--- src/rtl/pipeline_hazard_ctrl_pkg.sv ---
// Shared types and constants for the pipeline hazard controller.
//   FWD_*       : encodings of the E-stage operand forwarding mux select
//   md_state_t  : mult/div sequencer state encoding (IDLE/BUSY/DONE)
//   reg_match() : register-index compare where r0 never matches
package pipeline_hazard_ctrl_pkg;

  localparam int unsigned REG_W = 5;
  localparam int unsigned FWD_W_BITS = 2;

  typedef logic [REG_W-1:0]      reg_idx_t;
  typedef logic [FWD_W_BITS-1:0] fwd_sel_t;

  localparam fwd_sel_t FWD_RF = 2'b00;
  localparam fwd_sel_t FWD_W  = 2'b01;
  localparam fwd_sel_t FWD_M  = 2'b10;

  typedef logic [1:0] md_state_t;
  localparam md_state_t MD_IDLE = 2'd0;
  localparam md_state_t MD_BUSY = 2'd1;
  localparam md_state_t MD_DONE = 2'd2;

  // r0 is hardwired zero, so it never creates a dependency
  function automatic logic reg_match(input reg_idx_t a, input reg_idx_t b);
    return (a != '0) && (a == b);
  endfunction

endpackage

--- src/rtl/pipeline_hazard_ctrl_md_busy_timer.sv ---
// Mult/div occupancy sequencer: IDLE -> BUSY (MD_LATENCY-1 cycles) -> DONE (1 cycle).
//   clk, rst     : clock, async active-high reset
//   md_start_i   : mult/div issued from E this cycle
//   md_busy_o    : high while in BUSY
//   md_done_o    : one-cycle pulse, HI/LO valid
module md_busy_timer
  import pipeline_hazard_ctrl_pkg::*;
#(
  parameter int unsigned MD_LATENCY = 32
) (
  input  logic clk,
  input  logic rst,
  input  logic md_start_i,
  output logic md_busy_o,
  output logic md_done_o
);

  localparam int unsigned TMR_W = $clog2(MD_LATENCY);
  localparam logic [TMR_W-1:0] TMR_RELOAD = TMR_W'(MD_LATENCY - 1);

  md_state_t        state_q, state_d;
  logic [TMR_W-1:0] timer_q, timer_d;

  // State and timer registers
  always_ff @(posedge clk or posedge rst) begin
    if (rst) begin
      state_q <= MD_IDLE;
      timer_q <= '0;
    end else begin
      state_q <= state_d;
      timer_q <= timer_d;
    end
  end

  // Next-state; a start seen while BUSY is a protocol error and is ignored
  always_comb begin
    state_d = state_q;
    timer_d = timer_q;
    case (state_q)
      MD_IDLE: begin
        if (md_start_i) begin
          state_d = MD_BUSY;
          timer_d = TMR_RELOAD;
        end
      end
      MD_BUSY: begin
        if (timer_q == TMR_W'(1)) begin
          state_d = MD_DONE;
          timer_d = '0;
        end else begin
          timer_d = timer_q - TMR_W'(1);
        end
      end
      MD_DONE: begin
        if (md_start_i) begin
          state_d = MD_BUSY;
          timer_d = TMR_RELOAD;
        end else begin
          state_d = MD_IDLE;
        end
      end
      default: begin
        state_d = MD_IDLE;
        timer_d = '0;
      end
    endcase
  end

  assign md_busy_o = (state_q == MD_BUSY);
  assign md_done_o = (state_q == MD_DONE);

endmodule

--- src/rtl/pipeline_hazard_ctrl.sv ---
// Hazard / sequencing controller for the 5-stage pipeline.
//   Inputs : source regs in D/E, destination regs + write enables in E/M/W,
//            load flags in E/M, branch/redirect in D, mult/div issue and HI/LO use.
//   Outputs: stall_f/stall_d/flush_e (same-cycle hazard), flush_d (redirect),
//            E and D forwarding selects, md_busy/md_done, saturating stall counter.
module pipeline_hazard_ctrl
  import pipeline_hazard_ctrl_pkg::*;
#(
  parameter int unsigned MD_LATENCY = 32,
  parameter int unsigned CNT_W      = 16
) (
  input  logic             clk,
  input  logic             rst,
  input  logic [4:0]       rs_d,
  input  logic [4:0]       rt_d,
  input  logic [4:0]       rs_e,
  input  logic [4:0]       rt_e,
  input  logic [4:0]       write_reg_e,
  input  logic [4:0]       write_reg_m,
  input  logic [4:0]       write_reg_w,
  input  logic             reg_write_e,
  input  logic             reg_write_m,
  input  logic             reg_write_w,
  input  logic             mem_to_reg_e,
  input  logic             mem_to_reg_m,
  input  logic             branch_d,
  input  logic             pcsrc_d,
  input  logic             md_start_e,
  input  logic             md_op_d,
  input  logic             hilo_read_d,
  output logic             stall_f,
  output logic             stall_d,
  output logic             flush_d,
  output logic             flush_e,
  output logic [1:0]       forward_a_e,
  output logic [1:0]       forward_b_e,
  output logic             forward_a_d,
  output logic             forward_b_d,
  output logic             md_busy,
  output logic             md_done,
  output logic [CNT_W-1:0] stall_cycles
);

  logic             lw_stall, br_stall, md_stall, hazard;
  logic [CNT_W-1:0] cnt_q, cnt_d;

  // E-stage operand select: M result is newer than W, so it wins
  function automatic fwd_sel_t fwd_e(input reg_idx_t src,
                                     input logic rw_m, input reg_idx_t wr_m,
                                     input logic rw_w, input reg_idx_t wr_w);
    if (rw_m && reg_match(wr_m, src))      return FWD_M;
    else if (rw_w && reg_match(wr_w, src)) return FWD_W;
    else                                   return FWD_RF;
  endfunction

  md_busy_timer #(
    .MD_LATENCY (MD_LATENCY)
  ) u_md_timer (
    .clk        (clk),
    .rst        (rst),
    .md_start_i (md_start_e),
    .md_busy_o  (md_busy),
    .md_done_o  (md_done)
  );

  // Hazard detection; branches compare in D so they need E results and M loads
  always_comb begin
    lw_stall = mem_to_reg_e && (reg_match(rt_e, rs_d) || reg_match(rt_e, rt_d));
    br_stall = branch_d &&
               ((reg_write_e  && (reg_match(write_reg_e, rs_d) || reg_match(write_reg_e, rt_d))) ||
                (mem_to_reg_m && (reg_match(write_reg_m, rs_d) || reg_match(write_reg_m, rt_d))));
    md_stall = (md_busy || md_start_e) && (hilo_read_d || md_op_d);
    hazard   = (lw_stall || br_stall || md_stall) && !rst;
  end

  // Control outputs, all forced low while reset is asserted
  always_comb begin
    stall_f     = hazard;
    stall_d     = hazard;
    flush_e     = hazard;
    // A stalled redirect is dropped here and re-presented next cycle
    flush_d     = pcsrc_d && !hazard && !rst;
    forward_a_e = rst ? FWD_RF : fwd_e(rs_e, reg_write_m, write_reg_m, reg_write_w, write_reg_w);
    forward_b_e = rst ? FWD_RF : fwd_e(rt_e, reg_write_m, write_reg_m, reg_write_w, write_reg_w);
    forward_a_d = !rst && reg_write_m && reg_match(write_reg_m, rs_d);
    forward_b_d = !rst && reg_write_m && reg_match(write_reg_m, rt_d);
  end

  // Saturating count of stalled cycles
  always_comb begin
    cnt_d = cnt_q;
    if (hazard && (cnt_q != '1)) cnt_d = cnt_q + CNT_W'(1);
  end

  always_ff @(posedge clk or posedge rst) begin
    if (rst) cnt_q <= '0;
    else     cnt_q <= cnt_d;
  end

  assign stall_cycles = cnt_q;

endmodule
--- config.mk ---
export PLATFORM = ihp-sg13g2
export DESIGN_NAME = pipeline_hazard_ctrl
export DESIGN_NICKNAME = d
export VERILOG_FILES = /design/src/rtl/pipeline_hazard_ctrl_pkg.sv /design/src/rtl/pipeline_hazard_ctrl_md_busy_timer.sv /design/src/rtl/pipeline_hazard_ctrl.sv
export SDC_FILE = /design/constraint.sdc
export NUM_CORES = 1
export LEC_CHECK = 0
export ABC_CLOCK_PERIOD_IN_PS = 2100
export BUFFER_PORTS_ARGS = -buffer_cell sg13g2_buf_2
export CAP_MARGIN = 20
export CORE_MARGIN = 35
export CORE_UTILIZATION = 56
export CTS_CLUSTER_SIZE = 4
export DETAILED_ROUTE_END_ITERATION = 10
export PLACE_DENSITY_LB_ADDON = 0.15
export SLEW_MARGIN = 20
export SYNTH_ARGS = -nofsm -noshare
export SYNTH_HDL_FRONTEND = slang
export SYNTH_SLANG_ARGS = --single-unit
--- constraint.sdc ---
create_clock -name clk -period 2.1 [get_ports clk]
set_input_delay 0.315 -clock clk [delete_from_list [all_inputs] [get_ports clk]]
set_output_delay 0.315 -clock clk [all_outputs]
set_load 0.02 [all_outputs]
# Yosys cells after proc, flatten, opt, wreduce, memory -nomap -nowiden

Cells that the tools add are included.

$add $sub $neg: 2
Equality and inequality tests: 17
Muxes and demuxes: 13
Reductions and logical operators: 43

Operator list:

| kind                                              | count |
|---|---|
| == test 5 bit                                     | 10 |
| logical AND 1 bit                                 | 26 |
| nonzero test 5 bit                                | 4 |
| adder 16 x 1 -> 16 bit (second input constant)    | 1 |
| != test 16 bit (second input constant)            | 1 |
| 2-to-1 mux 2 bit                                  | 6 |
| 2-to-1 mux 5 bit                                  | 2 |
| case mux 5 bit (2 select lines)                   | 1 |
| logical OR 1 bit                                  | 8 |
| case mux 2 bit (3 select lines)                   | 1 |
| == test 5 x 1 -> 1 bit (second input constant)    | 1 |
| subtractor 5 x 1 -> 5 bit (second input constant) | 1 |
| != test 2 x 1 -> 1 bit (second input constant)    | 2 |
| 2-to-1 mux 1 bit                                  | 3 |
| == test 2 x 1 -> 1 bit (second input constant)    | 1 |
| == test 2 bit (second input constant)             | 1 |
| logical NOT 1 bit                                 | 2 |
| logical NOT 2 bit                                 | 1 |
| != test 2 bit (second input constant)             | 1 |
| AND reduction 2 bit                               | 1 |
| OR reduction 2 bit                                | 1 |

Register bits after elaboration: 23
Input port bits: 47
Output and inout bits: 28
Logic and storage cells: 78

# Longest topological paths before layout

Gate-level depths: netlist of run 1.

Word-level depth: 12
Depth in mapped cells: 8
Depth with buffers taken out: 7

# Cells and area by module

Synthesis of run 1 repeated with hierarchy kept, for this count alone.

Cell total of the unflattened synthesis: 215
Area total of the unflattened synthesis: 3284.0 µm²

By module, submodules not included:

| module               | times used | cells an instance | area an instance (µm²) | seq. area each (µm²) |
|---|---|---|---|---|
| pipeline_hazard_ctrl | 1          | 171               | 2601.8                 | 783.8 |
| md_busy_timer        | 1          | 44                | 682.1                  | 342.9 |

# Worst setup path before layout of run 1

Ideal clock, no wire load.

Kind: in2out
Start point: input port rst
End point: output port forward_a_e[0]
Arrival time: 1.447 ns
Required time: 1.785 ns
Setup slack: 0.338 ns
Stages: 4
Path buffers: 0
Cells stage by stage: inv_1 nand3_1 or4_1 nor4_1

Longest elaborated chain between the ends: 1

Ends and longest elaborated chain:

| what             | line                       | text |
|---|---|---|
| start, declared  | pipeline_hazard_ctrl.sv:13 | `input logic rst,` |
| 2-to-1 mux 2 bit | pipeline_hazard_ctrl.sv:83 | `forward_a_e = rst ? FWD_RF : fwd_e(rs_e, reg_write_m, write_reg_m, reg_write_w, write_reg_w);` |
| end, declared    | pipeline_hazard_ctrl.sv:35 | `output logic [1:0] forward_a_e,` |

Every way passes these cells.

# Worst setup path in the final report of run 1

Start point: input port rt_e[3]
End point: output port flush_d

Longest elaborated chain between the ends: 10
Elaborated cells between the ends (all ways): 13
Classes of those cells: eq/ne (2); reduce/logical (11)

Ends and longest elaborated chain:

| what                                                       | line                           | text |
|---|---|---|
| start, declared                                            | pipeline_hazard_ctrl.sv:17     | `input logic [4:0] rt_e,` |
| == test 5 bit / nonzero test 5 bit (equally long branches) | pipeline_hazard_ctrl_pkg.sv:24 | `return (a != '0) && (a == b);` |
| logical AND 1 bit                                          | pipeline_hazard_ctrl_pkg.sv:24 |  |
| logical OR 1 bit (*)                                       | pipeline_hazard_ctrl.sv:68     | `lw_stall = mem_to_reg_e && (reg_match(rt_e, rs_d) \|\| reg_match(rt_e, rt_d));` |
| logical AND 1 bit (*)                                      | pipeline_hazard_ctrl.sv:68     |  |
| logical OR 1 bit (*) (2 in a row)                          | pipeline_hazard_ctrl.sv:73     | `hazard = (lw_stall \|\| br_stall \|\| md_stall) && !rst;` |
| logical AND 1 bit (*)                                      | pipeline_hazard_ctrl.sv:73     |  |
| logical NOT 1 bit (*)                                      | pipeline_hazard_ctrl.sv:82     | `flush_d = pcsrc_d && !hazard && !rst;` |
| logical AND 1 bit (*) (2 in a row)                         | pipeline_hazard_ctrl.sv:82     |  |
| end, declared                                              | pipeline_hazard_ctrl.sv:33     | `output logic flush_d,` |

Every way passes the cells marked *; elsewhere a longest branch is shown, timed or not.

==> impl_metrics.py, run 1 <==
metrics = {
    "clocking": {
        "cts.repair.resized": 0,
        "clk_path_buf_depth": 2,
        "cts_tree": "done",
        "cts.sinks": 23,
        "clock_latency_ns": 0.19,
        "htreeDepth": 2,
        "clk_transition_reported_paths_ns": 0.04,
        "cts-root-buf": "buf_4",
        "cts_setup_buffers": 0,
        "cts_buffers": 5,
        "postCtsHoldBufs": 0,
    },
    "final_layout": {
        "area_delta_synth_final_pct": 22.4,
        "final_area_um2": 4020,
        "final_nets": 343,
        "n_antenna_cell": 0,
        "n_fill_cell": 248,
        "most-common-layout-cells": "buf_2, xor2_1, dfrbpq_1",
        "drive_gt1_share_pct": 27.8,
        "final_common_cell": "buf_2",
    },
    "worst_hold_path": {
        "min_from": "stall_cycles[6]$_DFFE_PP0P_",
        "whs_path_depth": 1,
        "min_path_type": "flop to flop",
        "hold-path-endpoint": "stall_cycles[6]$_DFFE_PP0P_",
    },
    "global_route": {
        "grt_usage_pct": 5.39,
        "grt_pass1_vias": 1823,
        "grt-ovfl-total": 0,
        "antenna_found_initial": 0,
        "grt_pass1_wl_um": 12800,
        "grt_max_degree": 9,
    },
    "placement": {
        "dpl.hpwl_um": 7670,
        "gp_congestion": 0.590,
        "place_area_um2": 3940,
        "io_buffers": 74,
    },
    "routing": {
        "drt_iter0_drc": 156,
        "postRouteWirelength_um": 8840,
        "drcViolationCount": 0,
        "wl_per_cell_um": 30.0,
        "ant_nets": 0,
        "vias": 1812,
        "vias_per_cell": 6.14,
        "dr.pass1.iters": 4,
    },
    "power": {
        "power_density_nw_per_um2": 358,
        "vdd_drop_max_mv": 1.98,
        "p_leak_uw": 0.117,
    },
    "setup_path": {
        "crit_path_end_kind": "output port",
        "arrival_ns": 1.42,
        "reg2reg_from": "stall_cycles[1]$_DFFE_PP0P_",
        "rrSetupSlack_ns": 0.49,
        "worstSetupStartpointType": "input port",
        "worstSetupPathType": "input port to output port",
        "required_ns": 1.78,
        "r2r-end": "stall_cycles[3]$_DFFE_PP0P_",
        "worstPathMaxFanout": 8,
        "worstRegToRegCells": 8,
    },
    "timing": {
        "finalMaxSlewViolations": 0,
        "fmax_mhz": 575,
        "tns_ns": 0,
        "fin_skew_ns": 0.00725,
        "maxSlewHeadroom_pct": 87.3,
        "rsz0062_at_grt": "no",
        "holdWs_ns": 0.289,
        "tightest_slew_ns": 0.320,
        "final-setup-viol-count": 0,
        "period_share_pct": 82.8,
        "fin_crit_ns": 1.74,
        "drv_fanout": 0,
        "hold_violations": 0,
    },
    "floorplan": {
        "dieArea_um2": 21500,
        "die_w_um": 147,
        "core_um2": 5480,
        "boundaryPins": 75,
        "tapCellCount": 0,
        "placementRows": 19,
        "die_y_um": 147,
        "start_util_pct": 59.9,
    },
    "synthesis": {
        "syn_inst": 212,
        "ys_warn_count": 1,
        "ys_types": 27,
        "synth_area_um2": 3290,
        "synth.yosys.seq_area_share_pct": 34.3,
        "synth_seq_cells": 23,
        "syn_area_per_cell_um2": 15.5,
        "synth_nets": 259,
    },
    "flow_run": {
        "cap_violations": 0,
    },
    "run_status": {
        "status": "completed",
    },
}
flip-flops by register name, indices dropped and copies added (netlist names):
register,count
u_md_timer.timer_q,5
u_md_timer.state_q,2
stall_cycles,16
synthesized netlist by cell type:
master,n,area (um^2)
a22oi_1,1,10.8
buf_2,1,9.07
nor2_1,3,21.8
o21ai_1,10,90.7
or2_1,1,9.07
buf_8,2,47.2
mux2_1,2,36.3
and2_1,4,36.3
buf_1,3,21.8
xnor2_1,19,276
nor2b_1,3,27.2
inv_1,9,49.0
or4_1,3,43.5
dfrbpq_1,23,1130
nor4_1,20,218
a21oi_1,8,72.6
nand2b_1,5,45.4
a21o_1,3,38.1
nor4_2,2,43.5
nand4_1,5,54.4
xor2_1,44,639
nor3_1,13,118
nand3_1,14,127
nor2_2,1,10.9
and4_1,2,29.0
nand2_1,10,72.6
and3_1,1,12.7
power breakdown:
| group | switching, uW | total (uW) | internal (uW) |
|---|---|---|---|
| Sequential | 89.8 | 844 | 754 |
| Clock | 90.4 | 180 | 89.1 |
| Combinational | 226 | 417 | 191 |
cell families (layout without fill, tap and decap cells):
| logic type | Yosys count | in the layout | share of synthesized area (%) |
|---|---|---|---|
| muxes | 2 | 2 | 1.10 |
| DFF | 23 | 23 | 34.3 |
| and+or+nand+nor | 87 | 87 | 26.4 |
| AOI/OAI and AO/OA | 22 | 22 | 6.46 |
| xor gates and xnor gates | 63 | 63 | 27.8 |
| buffers and inverters | 15 | 98 | 3.87 |
final cells by class:
class	count	area (um^2)	share of cell area, %
Multi-Input combinational cell	174	2030	50.5
Clock inverter	1	5.44	0.135
Sequential cell	23	1130	28.0
Timing Repair Buffer	83	737	18.3
Inverter	9	49.0	1.22
Clock buffer	5	72.6	1.80
critical path, stage by stage:
cell and delay, ns:
buf_2 0.10, or4_1 0.21, o21ai_1 0.10, a21oi_1 0.07
nor4_2 0.32, and3_1 0.19, buf_2 0.10
worst max path at each step:
stage | startpoint | end | slack, ns | cells past startpoint
2_1_floorplan | rst | forward_a_e[0] | 0.34 | 4
3_3_place_gp | rt_e[0] | stall_cycles[3]$_DFFE_PP0P_ | 0.40 | 9
4_1_cts | rt_e[3] | flush_d | 0.37 | 7
5_1_grt | write_reg_m[0] | flush_e | 0.29 | 8
6_report | rt_e[3] | flush_d | 0.36 | 7
3_5_place_dp | write_reg_m[0] | stall_cycles[3]$_DFFE_PP0P_ | 0.31 | 10
per-layer routing:
layer,vias up,global-route usage (%),wire length [um]
Metal5,-,0,0
Metal4,0,0.0817,107
Metal3,29,9.56,4360
Metal2,850,12.2,4380
Metal1,933,-,-
through the flow:
| stage | total power [uW] | cells | worst slack, ns | util, % |
|---|---|---|---|---|
| 4_1_cts | 1450 | 295 | 0.372 | 73.4 |
| 2_1_floorplan | 1090 | 212 | 0.338 | - |
| 3_5_place_dp | 1270 | 289 | 0.315 | 72.0 |
| 6_report | 1440 | 295 | 0.361 | 73.4 |
| 5_1_grt | 1510 | 295 | 0.286 | 73.4 |
| 3_3_place_gp | 1260 | 289 | 0.398 | 72.0 |
No activity file was read; power rests on OpenSTA's default activity.
==> run 2: changes to the inputs <==
- ABC_CLOCK_PERIOD_IN_PS: 2100 -> 1450
- CORE_UTILIZATION: 56 -> 47
- clock period: 2.1 -> 1.45 ns (I/O delays scaled with it)
==> run 2 against run 1 <==
Non-clock buffer count up 31. Combinational power rose by 66%. Clock skew down 0.0035 ns. Critical path type unchanged.
==> impl_metrics.py, run 2 (synthesis results as in run 1) <==
metrics = {
    "run_status": {
        "status": "completed",
    },
    "setup_path": {
        "r2r-end": "stall_cycles[13]$_DFFE_PP0P_",
        "worstRegToRegCells": 7,
        "arrival_ns": 1.18,
        "crit_path_end_kind": "output port",
        "reg2reg_from": "stall_cycles[0]$_DFFE_PP0P_",
        "worstSetupPathType": "input port to output port",
        "worstSetupStartpointType": "input port",
        "rrSetupSlack_ns": 0.16,
        "worstPathMaxFanout": 4,
        "required_ns": 1.23,
    },
    "placement": {
        "io_buffers": 74,
        "gp_congestion": 0.593,
        "dpl.hpwl_um": 7730,
    },
    "timing": {
        "drv_fanout": 0,
        "rsz0062_at_grt": "yes",
        "fin_skew_ns": 0.00376,
        "tightest_slew_ns": 0.222,
        "finalMaxSlewViolations": 0,
        "fmax_mhz": 717,
        "fin_crit_ns": 1.40,
        "maxSlewHeadroom_pct": 91.1,
        "period_share_pct": 96.2,
        "final-setup-viol-count": 0,
        "hold_violations": 0,
        "tns_ns": 0,
    },
    "floorplan": {
        "placementRows": 21,
        "tapCellCount": 0,
        "start_util_pct": 49.6,
        "core_um2": 6630,
        "dieArea_um2": 23600,
        "die_y_um": 154,
        "boundaryPins": 75,
        "die_w_um": 154,
    },
    "routing": {
        "drcViolationCount": 0,
        "wl_metal4_um": 49,
        "ant_nets": 0,
        "postRouteWirelength_um": 8910,
        "vias": 1830,
        "vias_per_cell": 5.61,
        "wl_metal2_um": 4330,
        "wl_per_cell_um": 27.3,
        "wl_metal3_um": 4530,
        "drt_iter0_drc": 91,
        "dr.pass1.iters": 4,
    },
    "global_route": {
        "grt.busiest_layer": "Metal2",
        "grt_usage_pct": 4.86,
        "antenna_found_initial": 0,
        "grt_use_metal2_pct": 10.4,
        "grt_pass1_wl_um": 12900,
        "grt_max_degree": 9,
        "grt_pass1_vias": 1930,
        "metal3_usage_pct": 9.13,
        "grt_use_metal4_pct": 0,
        "grt-ovfl-total": 0,
    },
    "final_layout": {
        "area_delta_synth_final_pct": 31.5,
        "final_nets": 374,
        "fin_util_pct": 65.2,
        "n_antenna_cell": 0,
        "drive_gt1_share_pct": 27.6,
        "final_common_cell": "buf_2",
        "largest_reg_flops": 16,
        "n_fill_cell": 359,
        "most-common-layout-cells": "buf_2, xor2_1, buf_1",
    },
    "worst_hold_path": {
        "min_from": "md_start_e",
        "min_path_type": "input port to flop",
        "hold-path-endpoint": "u_md_timer.state_q[0]$_DFFE_PP0P_",
        "whs_path_depth": 3,
    },
    "power": {
        "vdd_drop_max_mv": 2.85,
        "power_density_nw_per_um2": 493,
        "p_leak_uw": 0.165,
    },
    "clocking": {
        "cts_buffers": 5,
        "cts.sinks": 23,
        "clock_latency_ns": 0.19,
        "htreeDepth": 2,
        "cts_tree": "done",
        "cts-root-buf": "buf_4",
        "clk_transition_reported_paths_ns": 0.04,
        "clk_path_buf_depth": 2,
    },
    "flow_run": {
        "cap_violations": 0,
    },
}
run 2: cell types whose count changed in the layout (fill, tap and decap cells not counted), moves of 2 or more:
cell    before  now
buf_1        9   36
buf_4        5    7
buf_8        0    2
nor4_1      20   18
nor4_2       2    4
run 2: what timing repair did:
item                                    4_1_cts  5_1_grt
gates cloned                                  0        0
gates resized for setup                       3        3
endpoints found under the setup margin        4        4
hold buffers                                  0        0
pin swaps                                     3        2
setup buffers                                 2        0
run 2: worst max-delay path by stage:
stage               endpoint  depth (start not counted)           start  slack, ns
floorplan            stall_d                          8  write_reg_m[0]      0.008
global placement     flush_d                          9  write_reg_m[0]     -0.007
detailed placement   flush_d                          9  write_reg_m[0]      -0.07
CTS                  flush_d                          8         rt_e[0]     0.0003
global route         flush_d                          9  write_reg_m[4]      -0.02
finish               flush_d                          8         rt_e[0]       0.05
run 2: metrics by stage:
stage / hold WS, ns / setup slack [ns] / cells / total power, uW / instance area [um^2]
after floorplan: 0.273 / 0.00837 / 212 / 1580 / 3290
after global placement: 0.290 / -0.00666 / 318 / 1870 / 4180
after detailed placement: 0.285 / -0.0694 / 318 / 1880 / 4180
after CTS: 0.238 / 0.000311 / 326 / 2150 / 4300
after global routing: 0.248 / -0.0233 / 326 / 2240 / 4320
final: 0.239 / 0.0545 / 326 / 2130 / 4320
run 2: critical path, cell delays in order:
cell	delay (ns)
buf_2	0.08
or4_1	0.21
o21ai_1	0.12
a21oi_1	0.06
nor4_2	0.13
buf_2	0.13
and3_1	0.14
buf_8	0.08
run 2: area by class of cell:
cell class	count	area, um^2	area share [%]
clock buffer	5	72.6	1.68
clock inverter	1	5.44	0.126
inverter	9	50.8	1.18
multi-input combinational	174	2060	47.6
sequential	23	1130	26.1
timing repair buffer	114	1010	23.3
run 2: power breakdown:
part           internal (uW)  switching, uW  total (uW)
Sequential              1090           92.4        1180
Clock                    129            127         256
Combinational            322            370         692
run 2: per-layer routing:
metal,part of all wire (%),vias up
Metal5,0,-
Metal1,-,994
Metal2,49,819
Metal4,0.55,0
Metal3,51,17
